### config.mk
export PLATFORM = ihp-sg13g2
export DESIGN_NAME = zeroriscy_d_sram_arb_flat
export DESIGN_NICKNAME = d
export VERILOG_FILES = /design/src/rtl/zeroriscy_d_sram_arb_if.sv /design/src/rtl/zeroriscy_d_sram_arb.sv /design/src/flat_wrapper.sv
export SDC_FILE = /design/constraint.sdc
export NUM_CORES = 1
export LEC_CHECK = 0
export BUFFER_PORTS_ARGS = -buffer_cell sg13g2_buf_2
export CORE_AREA = 18 18 163 166
export DETAILED_ROUTE_END_ITERATION = 8
export DIE_AREA = 0 0 181 184
export PLACE_DENSITY = 0.75
export SYNTH_ARGS = -nofsm -noshare
export SYNTH_HDL_FRONTEND = slang
export SYNTH_SLANG_ARGS = --single-unit
### constraint.sdc
create_clock -name clk -period 2.9 [get_ports clk]
set_clock_uncertainty 0.15 [all_clocks]
set_input_delay 0 -clock clk [delete_from_list [all_inputs] [get_ports clk]]
set_output_delay 0 -clock clk [all_outputs]
set_load 0.05 [all_outputs]
### src/rtl/zeroriscy_d_sram_arb_if.sv
// Requester-side bus of the data SRAM arbiter (one instance per requester).
//   req/addr/we/be/wdata : request, held stable by the requester until gnt
//   gnt                  : combinational grant from the arbiter
//   rvalid/rdata/err     : response, one cycle after gnt
// master = requester (core LSU or DMA), slave = arbiter.
interface zeroriscy_d_sram_arb_if;
  logic        req;
  logic        gnt;
  logic [31:0] addr;
  logic        we;
  logic [3:0]  be;
  logic [31:0] wdata;
  logic        rvalid;
  logic [31:0] rdata;
  logic        err;

  modport master (output req, addr, we, be, wdata, input gnt, rvalid, rdata, err);
  modport slave  (input req, addr, we, be, wdata, output gnt, rvalid, rdata, err);
endinterface

### src/rtl/zeroriscy_d_sram_arb.sv
// Arbiter/sequencer for the 8-bank data SRAM (8 x 4K x 32b, 128 KB).
// Round-robin between the core LSU and DMA, with DMA burst locking bounded
// by DMA_MAX_BURST. Responses come back one cycle after grant.
//   clk, rst_n     : clock, synchronous active-low reset
//   core, dma      : requester buses (slave side)
//   dma_lock       : DMA asks to keep priority for its next request
//   sram_addr      : row to every bank
//   sram_cs        : one-hot bank select
//   sram_we/be/din : write strobe, byte enables, write data
//   sram_dout      : 256b read bus, bank i at [32*(7-i) +: 32]
module zeroriscy_d_sram_arb #(
  parameter logic [31:0] BASE_ADDR     = 32'h0010_0000,
  parameter int unsigned DMA_MAX_BURST = 4
) (
  input  logic                    clk,
  input  logic                    rst_n,
  zeroriscy_d_sram_arb_if.slave   core,
  zeroriscy_d_sram_arb_if.slave   dma,
  input  logic                    dma_lock,
  output logic [11:0]             sram_addr,
  output logic [7:0]              sram_cs,
  output logic                    sram_we,
  output logic [3:0]              sram_be,
  output logic [31:0]             sram_din,
  input  logic [255:0]            sram_dout
);

  localparam logic [31:0] WIN_BYTES    = 32'h0002_0000;
  localparam logic [3:0]  BURST_RELOAD = 4'(DMA_MAX_BURST - 1);

  logic        rr_last;     // 0: core won last, 1: DMA won last
  logic [3:0]  burst_cnt;
  logic        dma_win, core_win, any_gnt;
  logic [31:0] sel_addr, sel_wdata, off;
  logic        sel_we, in_win;
  logic [3:0]  sel_be;
  logic [2:0]  bank;

  logic        resp_core, resp_dma, resp_err, resp_rd;
  logic [2:0]  resp_bank;
  logic [31:0] bank_word [8];
  logic [31:0] rd_word;

  // DMA takes a tie while it holds a live burst lock, or when core won last.
  always_comb begin
    dma_win  = dma.req & (~core.req | (dma_lock & (burst_cnt != 4'd0)) | ~rr_last);
    core_win = core.req & ~dma_win;
  end

  // Reset gates grants so nothing reaches the SRAM while rst_n is low.
  assign core.gnt = rst_n & core_win;
  assign dma.gnt  = rst_n & dma_win;
  assign any_gnt  = core.gnt | dma.gnt;

  // Decode only the selected request; the loser's address is irrelevant.
  always_comb begin
    sel_addr  = dma_win ? dma.addr  : core.addr;
    sel_we    = dma_win ? dma.we    : core.we;
    sel_be    = dma_win ? dma.be    : core.be;
    sel_wdata = dma_win ? dma.wdata : core.wdata;
    off       = sel_addr - BASE_ADDR;
    in_win    = (sel_addr >= BASE_ADDR) && (off < WIN_BYTES);
    bank      = off[4:2];
  end

  assign sram_addr = off[16:5];
  assign sram_cs   = (any_gnt & in_win) ? (8'b1 << bank) : 8'b0;
  assign sram_we   = any_gnt & in_win & sel_we;
  assign sram_be   = sel_be;
  assign sram_din  = sel_wdata;

  always_ff @(posedge clk) begin
    if (!rst_n) begin
      rr_last   <= 1'b1;
      burst_cnt <= 4'd0;
      resp_core <= 1'b0;
      resp_dma  <= 1'b0;
      resp_bank <= 3'd0;
      resp_err  <= 1'b0;
      resp_rd   <= 1'b0;
    end else begin
      if (core.gnt)     rr_last <= 1'b0;
      else if (dma.gnt) rr_last <= 1'b1;

      // Lock only counts down while the core is actually being held off.
      if (core.gnt || !dma_lock)
        burst_cnt <= 4'd0;
      else if (dma.gnt && core.req)
        burst_cnt <= (burst_cnt == 4'd0) ? BURST_RELOAD : burst_cnt - 4'd1;

      resp_core <= core.gnt;
      resp_dma  <= dma.gnt;
      resp_bank <= bank;
      resp_err  <= any_gnt & ~in_win;
      resp_rd   <= any_gnt & in_win & ~sel_we;
    end
  end

  for (genvar i = 0; i < 8; i++) begin : g_bank
    assign bank_word[i] = sram_dout[32*(7-i) +: 32];
  end

  assign rd_word = resp_rd ? bank_word[resp_bank] : 32'h0;

  // Responses are also gated by rst_n so one in flight at reset is dropped.
  assign core.rvalid = rst_n & resp_core;
  assign core.rdata  = (rst_n & resp_core) ? rd_word : 32'h0;
  assign core.err    = rst_n & resp_core & resp_err;
  assign dma.rvalid  = rst_n & resp_dma;
  assign dma.rdata   = (rst_n & resp_dma) ? rd_word : 32'h0;
  assign dma.err     = rst_n & resp_dma & resp_err;

endmodule
### src/flat_wrapper.sv
// flat-port wrapper written by rule: the top's interface ports become plain ports
module zeroriscy_d_sram_arb_flat 
#(
  parameter logic [31:0] BASE_ADDR     = 32'h0010_0000,
  parameter int unsigned DMA_MAX_BURST = 4
)
  (clk, rst_n, dma_lock, sram_addr, sram_cs, sram_we, sram_be, sram_din, sram_dout, core_req, core_addr, core_we, core_be, core_wdata, core_gnt, core_rvalid, core_rdata, core_err, dma_req, dma_addr, dma_we, dma_be, dma_wdata, dma_gnt, dma_rvalid, dma_rdata, dma_err);
  zeroriscy_d_sram_arb_if core_i ();
  zeroriscy_d_sram_arb_if dma_i ();
  input  logic clk;
  input  logic rst_n;
  input  logic dma_lock;
  output logic [11:0] sram_addr;
  output logic [7:0] sram_cs;
  output logic sram_we;
  output logic [3:0] sram_be;
  output logic [31:0] sram_din;
  input  logic [255:0] sram_dout;
  input wire logic [$bits(core_i.req)-1:0] core_req;
  input wire logic [$bits(core_i.addr)-1:0] core_addr;
  input wire logic [$bits(core_i.we)-1:0] core_we;
  input wire logic [$bits(core_i.be)-1:0] core_be;
  input wire logic [$bits(core_i.wdata)-1:0] core_wdata;
  output wire logic [$bits(core_i.gnt)-1:0] core_gnt;
  output wire logic [$bits(core_i.rvalid)-1:0] core_rvalid;
  output wire logic [$bits(core_i.rdata)-1:0] core_rdata;
  output wire logic [$bits(core_i.err)-1:0] core_err;
  input wire logic [$bits(dma_i.req)-1:0] dma_req;
  input wire logic [$bits(dma_i.addr)-1:0] dma_addr;
  input wire logic [$bits(dma_i.we)-1:0] dma_we;
  input wire logic [$bits(dma_i.be)-1:0] dma_be;
  input wire logic [$bits(dma_i.wdata)-1:0] dma_wdata;
  output wire logic [$bits(dma_i.gnt)-1:0] dma_gnt;
  output wire logic [$bits(dma_i.rvalid)-1:0] dma_rvalid;
  output wire logic [$bits(dma_i.rdata)-1:0] dma_rdata;
  output wire logic [$bits(dma_i.err)-1:0] dma_err;
  assign core_i.req = core_req;
  assign core_i.addr = core_addr;
  assign core_i.we = core_we;
  assign core_i.be = core_be;
  assign core_i.wdata = core_wdata;
  assign core_gnt = core_i.gnt;
  assign core_rvalid = core_i.rvalid;
  assign core_rdata = core_i.rdata;
  assign core_err = core_i.err;
  assign dma_i.req = dma_req;
  assign dma_i.addr = dma_addr;
  assign dma_i.we = dma_we;
  assign dma_i.be = dma_be;
  assign dma_i.wdata = dma_wdata;
  assign dma_gnt = dma_i.gnt;
  assign dma_rvalid = dma_i.rvalid;
  assign dma_rdata = dma_i.rdata;
  assign dma_err = dma_i.err;
  zeroriscy_d_sram_arb #(.BASE_ADDR(BASE_ADDR), .DMA_MAX_BURST(DMA_MAX_BURST)) u_core (.clk(clk), .rst_n(rst_n), .core(core_i), .dma(dma_i), .dma_lock(dma_lock), .sram_addr(sram_addr), .sram_cs(sram_cs), .sram_we(sram_we), .sram_be(sram_be), .sram_din(sram_din), .sram_dout(sram_dout));
endmodule
==> impl_metrics.toml, run 1 <==
[status]
status = "completed"

[critical_path]
required_ns = 2.75
worstPathArrival_ns = 1.84
reg2reg_depth = 7
slowest_delay_ns = 0.36
cp-start-kind = "input port"
cp_slowest_cell = "dlygate4sd3_1"
crit_type = "in -> out"
worstPathMaxFanout = 8
cp-end-kind = "output port"
cpMostUsedCell = "buf_1"
path_cells = "dlygate4sd3_1, buf_2, nand3b_1, nand2_2, nor2_2, buf_1, buf_1, buf_1, mux2_1, buf_2"

[route]
drt-total-wl_um = 33330
wl_per_cell_um = 35.38
wl_metal3_um = 16020
wl_metal2_um = 16550
ant_nets = 0
drc_errors = 0
dr_wl_metal4_um = 732
drt_first_pass_iters = 4
vias = 5174
first_iter_violations = 356
viasPerCell = 5.493

[floorplanning]
initial_utilization_pct = 33.08
rows = 38
die_w_um = 181
taps = 0
dieArea_um2 = 33300
core-area_um2 = 20750
ioPinCount = 526
die_h_um = 184

[timing]
fanout_violations = 0
fin_hold_ws_ns = 0.02823
relSlewSlack_pct = 84.63
fmax_mhz = 501.6
hold_viol = 0
period_minus_slack_ns = 1.993
rsz0062_at_grt = "no"
fin_tns_setup_ns = 0
setup_viol = 0
finalCritPeriodShare_pct = 68.74
tightest_slew_ns = 0.3854
drv_slew = 0

[global_route]
grt_max_degree = 9
grt.total_usage_pct = 12.43
grt_overflow = 0
grt_pass1_wl_um = 45300
antenna_found_initial = 0
grt_pass1_vias = 5359

[power]
p_leak_nw = 661.3
p_per_area_nw_per_um2 = 93.09
irDropWorstVdd_mv = 1.118
p_total_mw = 1.072

[cells_and_area]
finalNetCount = 1343
antenna_cells = 0
final_area_um2 = 11520
final_core_util_pct = 55.50
drive_gt1_share_pct = 56.48
nFillCells = 1197
layout_commonest_cell = "buf_2"
multi_input_comb_area_um2 = 5509
layout_common_cells = "buf_2, mux2_1, nor2_1"
regArea_um2 = 587.9
syn2layout_area_growth_pct = 67.76

[synthesis]
netlist_area_um2 = 6866
yosysSeqAreaShare_pct = 8.562
avgSynthCellArea_um2 = 17.08
syn_inst = 402
yosysWarnings = 1
synth_seq_cells = 12
synth_cell_types = 29

[placed_design]
dpl-instance-area_um2 = 11320
port_buffers = 521
gp_congestion = 0.6644
place_hpwl_um = 30480

[clocking]
cts_max_path_buffers = 2
h-tree-depth = 1
insertion_delay_ns = 0.13
numCtsBuffers = 3
ctsRootBufferMaster = "buf_8"
cts_tree = "done"
cts.clk_slew.worst_paths_ns = 0.02
cts_sinks = 12
ctsResizeCount = 0

[min_path]
holdCritPathClass = "in -> reg"
hold_path_depth = 3

[run]
cap_violations = 0
-- state kept, by name, indices dropped and copies added (netlist names) --
name and count:
u_core.burst_cnt 4, u_core.resp_bank 3, u_core.resp_core 1, u_core.resp_dma 1
u_core.resp_err 1, u_core.resp_rd 1, u_core.rr_last 1
-- cell families (layout without fill, tap and decap cells) --
logic type             Yosys count  count (layout)  synth area share, %
flip-flops                      12              12                8.562
multiplexers                   147             147                57.45
other                            1              12               0.1057
AO/OA/AOI/OAI                   25              25                3.303
AND/OR/NAND/NOR                159             159                19.48
buffers and inverters           58             587                11.10
-- synthesized netlist by cell type, drive strengths merged --
master	number	area (µm²)
mux2	83	1506
nor2	69	504.4
mux4	64	2439
buf	53	734.8
nand2	43	319.3
a21oi	18	163.3
dfrbpq	12	587.9
and2	11	99.79
nor4	10	119.8
o21ai	7	63.50
and4	5	72.58
inv	5	27.22
nand2b	5	45.36
nand3b	4	50.80
nand4	3	32.66
nor3	3	34.47
nand3	2	18.14
nor2b	2	18.14
and3	1	12.70
or2	1	9.072
tiehi	1	7.258
-- final cells by class --
| class | instances | area share (%) |
|---|---|---|
| clock buffers | 3 | 0.6144 |
| inverters | 5 | 0.2363 |
| multi-input cells | 331 | 47.83 |
| flip-flops and latches | 12 | 5.104 |
| tie cells | 12 | 0.7561 |
| repair buffers | 579 | 45.46 |
-- worst max-delay path, delay by kind of cell --
kind,cells,cell delay (ns)
buffers and inverters,6,1.28
and+or+nand+nor,3,0.32
muxes,1,0.22
-- final timing paths --
kind	startpoint	to	slack, ns
max	core_req	sram_addr[8]	0.91
min	core_addr[3]	u_core.resp_bank[1]	0.03
max reg2reg	u_core.burst_cnt[0]	u_core.resp_rd	1.17
min reg2reg	u_core.burst_cnt[2]	u_core.burst_cnt[2]	0.15
-- layer usage --
| metal | part of all wire, % | track usage, % |
|---|---|---|
| Metal5 | 0.075 | 0 |
| Metal4 | 2.2 | 0.06838 |
| Metal3 | 48 | 21.25 |
| Metal2 | 50 | 29.35 |
-- timing repair --
| action | in CTS | in global routing |
|---|---|---|
| hold buffers | 8 | 0 |
| setup buffers | 0 | 0 |
| hold endpoints to repair | 8 | 0 |
-- stage by stage --
stage	setup WS [ns]	cells
2_1_floorplan	1.537	413
3_3_place_gp	1.122	931
3_5_place_dp	1.081	931
4_1_cts	0.8882	942
5_1_grt	0.7627	942
6_report	0.9065	942
-- where the power goes --
group	internal [mW]	switching [mW]
clock	0.0761	0.0363
sequential	0.230	0.00586
combinational	0.407	0.316
total	0.713	0.358
Note: power is estimated with default switching activity, not from simulation.
==> run 2, diff against run 1 <==
CORE_AREA = unset   (was 18 18 163 166)
CORE_UTILIZATION = 34   (was unset)
DIE_AREA = unset   (was 0 0 181 184)
PLACE_DENSITY = 0.81   (was 0.75)
clock period = 1.8 ns   (was 2.9 ns; I/O delays follow)
==> run 2 against run 1 <==
  * Flip-flop and latch count unchanged
  * Register-to-register slack worse by 0.98 ns
  * Count of clock-buffer cells in the layout unchanged
  * Sequential share of layout area down 0.070 points
  * Highest routed layer unchanged
  * Sequential power up 62%
  * Cell count up 0.64%
  * Via count up 3.2%
==> impl_metrics.toml, run 2 (synthesis results as in run 1) <==
[status]
status = "completed"

[clocking]
cts_tree = "done"
numCtsBuffers = 3
insertion_delay_ns = 0.12
ctsRootBufferMaster = "buf_8"
cts_max_path_buffers = 2
h-tree-depth = 1
cts_sinks = 12
cts.clk_slew.worst_paths_ns = 0.02

[global_route]
grt_pass1_vias = 5302
antenna_found_initial = 0
grt_overflow = 0
grt.total_usage_pct = 13.18
grt_pass1_wl_um = 45120
grt_max_degree = 9

[timing]
relSlewSlack_pct = 88.72
period_minus_slack_ns = 1.724
fmax_mhz = 579.9
setup_viol = 0
fanout_violations = 0
hold_viol = 0
drv_slew = 0
finalCritPeriodShare_pct = 95.80
tightest_slew_ns = 0.2828
finalWorstSetupSlack_ns = 0.07551

[critical_path]
required_ns = 1.66
crit_type = "in -> reg"
reg2reg_depth = 6
cp-start-kind = "input port"
worstPathMaxFanout = 8
worstPathArrival_ns = 1.58
cp-end-kind = "flop"
ff2ff_setup_slack_ns = 0.19

[cells_and_area]
nFillCells = 1075
final_core_util_pct = 58.96
antenna_cells = 0
drive_gt1_share_pct = 58.44
largest_reg_flops = 4
top_regs = "u_core.burst_cnt x4, u_core.resp_bank x3"
syn2layout_area_growth_pct = 70.08
regMostFlops = "u_core.burst_cnt"
layout_common_cells = "buf_2, mux2_1, nor2_1"
layout_commonest_cell = "buf_2"
finalNetCount = 1349

[route]
dr_wl_metal4_um = 1339
drt-total-wl_um = 33600
first_iter_violations = 362
drt_first_pass_iters = 4
wl_metal3_um = 16020
wl_per_cell_um = 35.44
ant_nets = 0
wl_metal2_um = 16230
viasPerCell = 5.634
drc_errors = 0
vias = 5341

[placed_design]
place_hpwl_um = 30490
dp_worst_setup_slack_ns = 0.2817
port_buffers = 521
gp_congestion = 0.6419

[floorplanning]
die_h_um = 177.1
die_w_um = 177.1
rows = 37
initial_utilization_pct = 34.67
core-area_um2 = 19800
ioPinCount = 526
dieArea_um2 = 31360
taps = 0

[power]
sequentialPowerShare_pct = 21.9
irDropWorstVdd_mv = 2.480
p_leak_nw = 605.8
p_switching_mw = 0.5805
p_total_mw = 1.744
comb_power_share_pct = 67.7
pwr-share-clk_pct = 10.4
swShare_pct = 33.29
p_per_area_nw_per_um2 = 149.3
internal-power_mw = 1.163

[min_path]
holdCritPathClass = "in -> reg"
hold_path_depth = 3

[run]
cap_violations = 0
## run 2: metal layers
metal	share of wire (%)	track usage, %
Metal5	0.0089	0
Metal4	4.0	0.6645
Metal3	48	21.91
Metal2	48	31.12
## run 2: repair_timing
item                                    CTS  global route
gates resized for setup                   0             7
setup buffers                             0             3
endpoints found under the setup margin    0            28
hold buffers                              9             0
hold endpoints to repair                  7             0
## run 2: cell type report
type                       instances  area, µm²  share of cell area, %
clock buffer                       3      70.76                 0.6060
inverter                           5      27.22                 0.2331
multi-input combinational        331       5516                  47.23
sequential                        12      587.9                  5.034
tie                               12      87.09                 0.7458
timing repair buffer             585       5389                  46.15
## run 2: worst max-delay path, cell delays in order
cell and delay, ns:
dlygate4sd3_1 0.37, buf_2 0.12, nand3b_1 0.08, and2_2 0.15
buf_2 0.12, nand2_2 0.11, and2_1 0.11, nor4_1 0.12
dlygate4sd3_1 0.39
## run 2: worst paths after layout
path,startpoint,endpoint
worst max-delay path,core_req,u_core.resp_rd
worst min-delay path,dma_addr[2],u_core.resp_bank[0]
worst max register to register,u_core.burst_cnt[0],u_core.resp_rd
worst min register to register,u_core.burst_cnt[2],u_core.burst_cnt[2]
## run 2: power groups by stage
| stage | Sequential (mW) | Combinational (mW) | Clock (mW) |
|---|---|---|---|
| 2_1_floorplan | 0.376 | 0.757 | 0 |
| 3_3_place_gp | 0.386 | 1.13 | 0 |
| 3_5_place_dp | 0.386 | 1.15 | 0 |
| 4_1_cts | 0.383 | 1.16 | 0.184 |
| 5_1_grt | 0.385 | 1.23 | 0.195 |
| 6_report | 0.382 | 1.18 | 0.180 |
## run 2: metrics by stage
stage / instance area (µm²) / hold slack, ns / cells / TNS (ns)
floorplan: 6946 / -0.05092 / 413 / 0
global placement: 11420 / 0.03984 / 933 / 0
detailed placement: 11420 / 0.04410 / 933 / 0
CTS: 11640 / 0.02295 / 945 / 0
global route: 11680 / 0.04014 / 948 / -0.006024
finish: 11680 / 0.02998 / 948 / 0
==> run 3, diff against run 2 <==
BUFFER_PORTS_ARGS = unset   (was -buffer_cell sg13g2_buf_2)
CORE_AREA = 18 18 163 166   (was unset)
CORE_UTILIZATION = unset   (was 34)
DIE_AREA = 0 0 181 184   (was unset)
DONT_BUFFER_PORTS = 1   (was unset)
PLACE_DENSITY = 0.48   (was 0.81)
SLEW_MARGIN = 10   (was unset)
==> run 3 against run 2 <==
  * Total power decreased by 20%
  * Die area increased by 6.2%
  * Largest power group unchanged
  * Worst hold slack got worse by 0.011 ns
  * Core utilization decreased by 18 points
  * Critical path type is now reg -> out
  * Via count decreased by 31%
  * Non-clock buffer count decreased by 437
  * Sequential power about the same
  * Highest routed layer is now Metal4
  * Critical path depth decreased by 3
  * Clock power increased by 3%
  * Flip-flop and latch count unchanged
  * Routed wire length decreased by 16%
==> impl_metrics.toml, run 3 (synthesis results as in run 1) <==
[status]
status = "completed"

[global_route]
grt_pass1_wl_um = 37970
grt.total_usage_pct = 10.52
grt_overflow = 0
grt_max_degree = 12
antenna_found_initial = 0
grt_pass1_vias = 3958

[route]
drc_errors = 0
wl_metal2_um = 14430
wl_per_cell_um = 55.39
wl_metal3_um = 13480
drt_first_pass_iters = 4
dr.max_layer_used = "Metal4"
dr_wl_metal4_um = 395
viasPerCell = 7.202
ant_nets = 0
drt-total-wl_um = 28310
first_iter_violations = 254
vias = 3680

[cells_and_area]
multi_input_comb_area_um2 = 5525
layout.cells.non_filler = 511
drive_gt1_share_pct = 19.77
top_regs = "u_core.burst_cnt x4, u_core.resp_bank x3"
largest_reg_flops = 4
regArea_um2 = 589.7
syn2layout_area_growth_pct = 25.21
layout_commonest_cell = "mux2_1"
nFillCells = 1277
antenna_cells = 0
regMostFlops = "u_core.burst_cnt"
layout_common_cells = "mux2_1, nor2_1, buf_8"
finalNetCount = 912

[power]
p_per_area_nw_per_um2 = 161.6
sequentialPowerShare_pct = 27.4
p_switching_mw = 0.4749
swShare_pct = 34.17
internal-power_mw = 0.9140
comb_power_share_pct = 59.2
pwr-share-clk_pct = 13.4
irDropWorstVdd_mv = 2.168
p_leak_nw = 833.0

[timing]
hold_viol = 0
drv_slew = 0
finalWorstSetupSlack_ns = 0.1085
fanout_violations = 0
tightest_slew_ns = 0.2890
relSlewSlack_pct = 88.47
rsz0062_at_grt = "no"
setup_viol = 0
finalCritPeriodShare_pct = 93.97
fin_tns_setup_ns = 0
fmax_mhz = 591.2
period_minus_slack_ns = 1.692

[floorplanning]
die_h_um = 184
taps = 0
core-area_um2 = 20750
dieArea_um2 = 33300
die_w_um = 181
rows = 38
initial_utilization_pct = 33.08
ioPinCount = 526

[clocking]
ctsRootBufferMaster = "buf_8"
cts_max_path_buffers = 2
cts_sinks = 12
cts.clk_slew.worst_paths_ns = 0.03
insertion_delay_ns = 0.13
cts_tree = "done"
numCtsBuffers = 3
post-cts-setup-buffer-count = 0
h-tree-depth = 1

[run]
cap_violations = 0

[critical_path]
cp-start-kind = "flop"
required_ns = 1.65
worstPathArrival_ns = 1.54
cp-end-kind = "output port"
worstPathMaxFanout = 7
crit_type = "reg -> out"

[placed_design]
gp_congestion = 0.7202
port_buffers = 0
place_hpwl_um = 25700
dp_worst_setup_slack_ns = 0.1837
placed_cells = 493

[min_path]
holdCritPathClass = "in -> out"
## run 3: worst paths after layout
check | start | to | slack, ns | cells past startpoint
setup / recovery | u_core.burst_cnt[0] | sram_din[10] | 0.11 | 6
hold / removal | dma_wdata[5] | sram_din[5] | 0.02 | 1
setup reg to reg | u_core.burst_cnt[0] | u_core.resp_rd | 0.17 | 6
hold reg to reg | u_core.burst_cnt[2] | u_core.burst_cnt[2] | 0.15 | 2
## run 3: layout make-up
type                            count  area share [%]
Multi-Input combinational cell    331           64.27
Clock buffer                        3          0.8231
Sequential cell                    12           6.859
Timing Repair Buffer              148           26.72
Inverter                            5          0.3166
Tie cell                           12           1.013
## run 3: through the flow
step / hold WS (ns) / total power, mW / utilization, % / area [µm²]
2_1_floorplan: -0.05092 / 1.133 / - / 6946
3_3_place_gp: -0.04644 / 1.178 / 39.80 / 8259
3_5_place_dp: -0.04794 / 1.178 / 39.83 / 8266
4_1_cts: 0.02802 / 1.388 / 41.27 / 8566
5_1_grt: 0.02268 / 1.439 / 41.42 / 8597
6_report: 0.01861 / 1.390 / 41.42 / 8597
## run 3: what timing repair did
item / in CTS / in global routing
hold buffers: 14 / 0
setup endpoints to repair: 0 / 33
gates resized for setup: 0 / 13
endpoints found under the hold margin: 12 / 0
## run 3: layer usage
layer	global-route usage (%)	vias to the layer above
Metal5	0	-
Metal4	0.02735	0
Metal3	18.28	71
Metal2	24.49	1828
Metal1	-	1781
## run 3: power groups by stage
stage	combinational (mW)	sequential, mW	clock (mW)
final	0.823	0.381	0.186
after global routing	0.860	0.383	0.197
after CTS	0.819	0.381	0.188
after detailed placement	0.794	0.384	0
after global placement	0.794	0.384	0
after floorplan	0.757	0.376	0
## run 3: worst max-delay path, cell delays in order, from the launching register on
cell	delay, ns
dfrbpq_1	0.21
nor3_2	0.16
and4_1	0.26
nor2_2	0.12
buf_1	0.17
buf_1	0.18
mux2_1	0.31
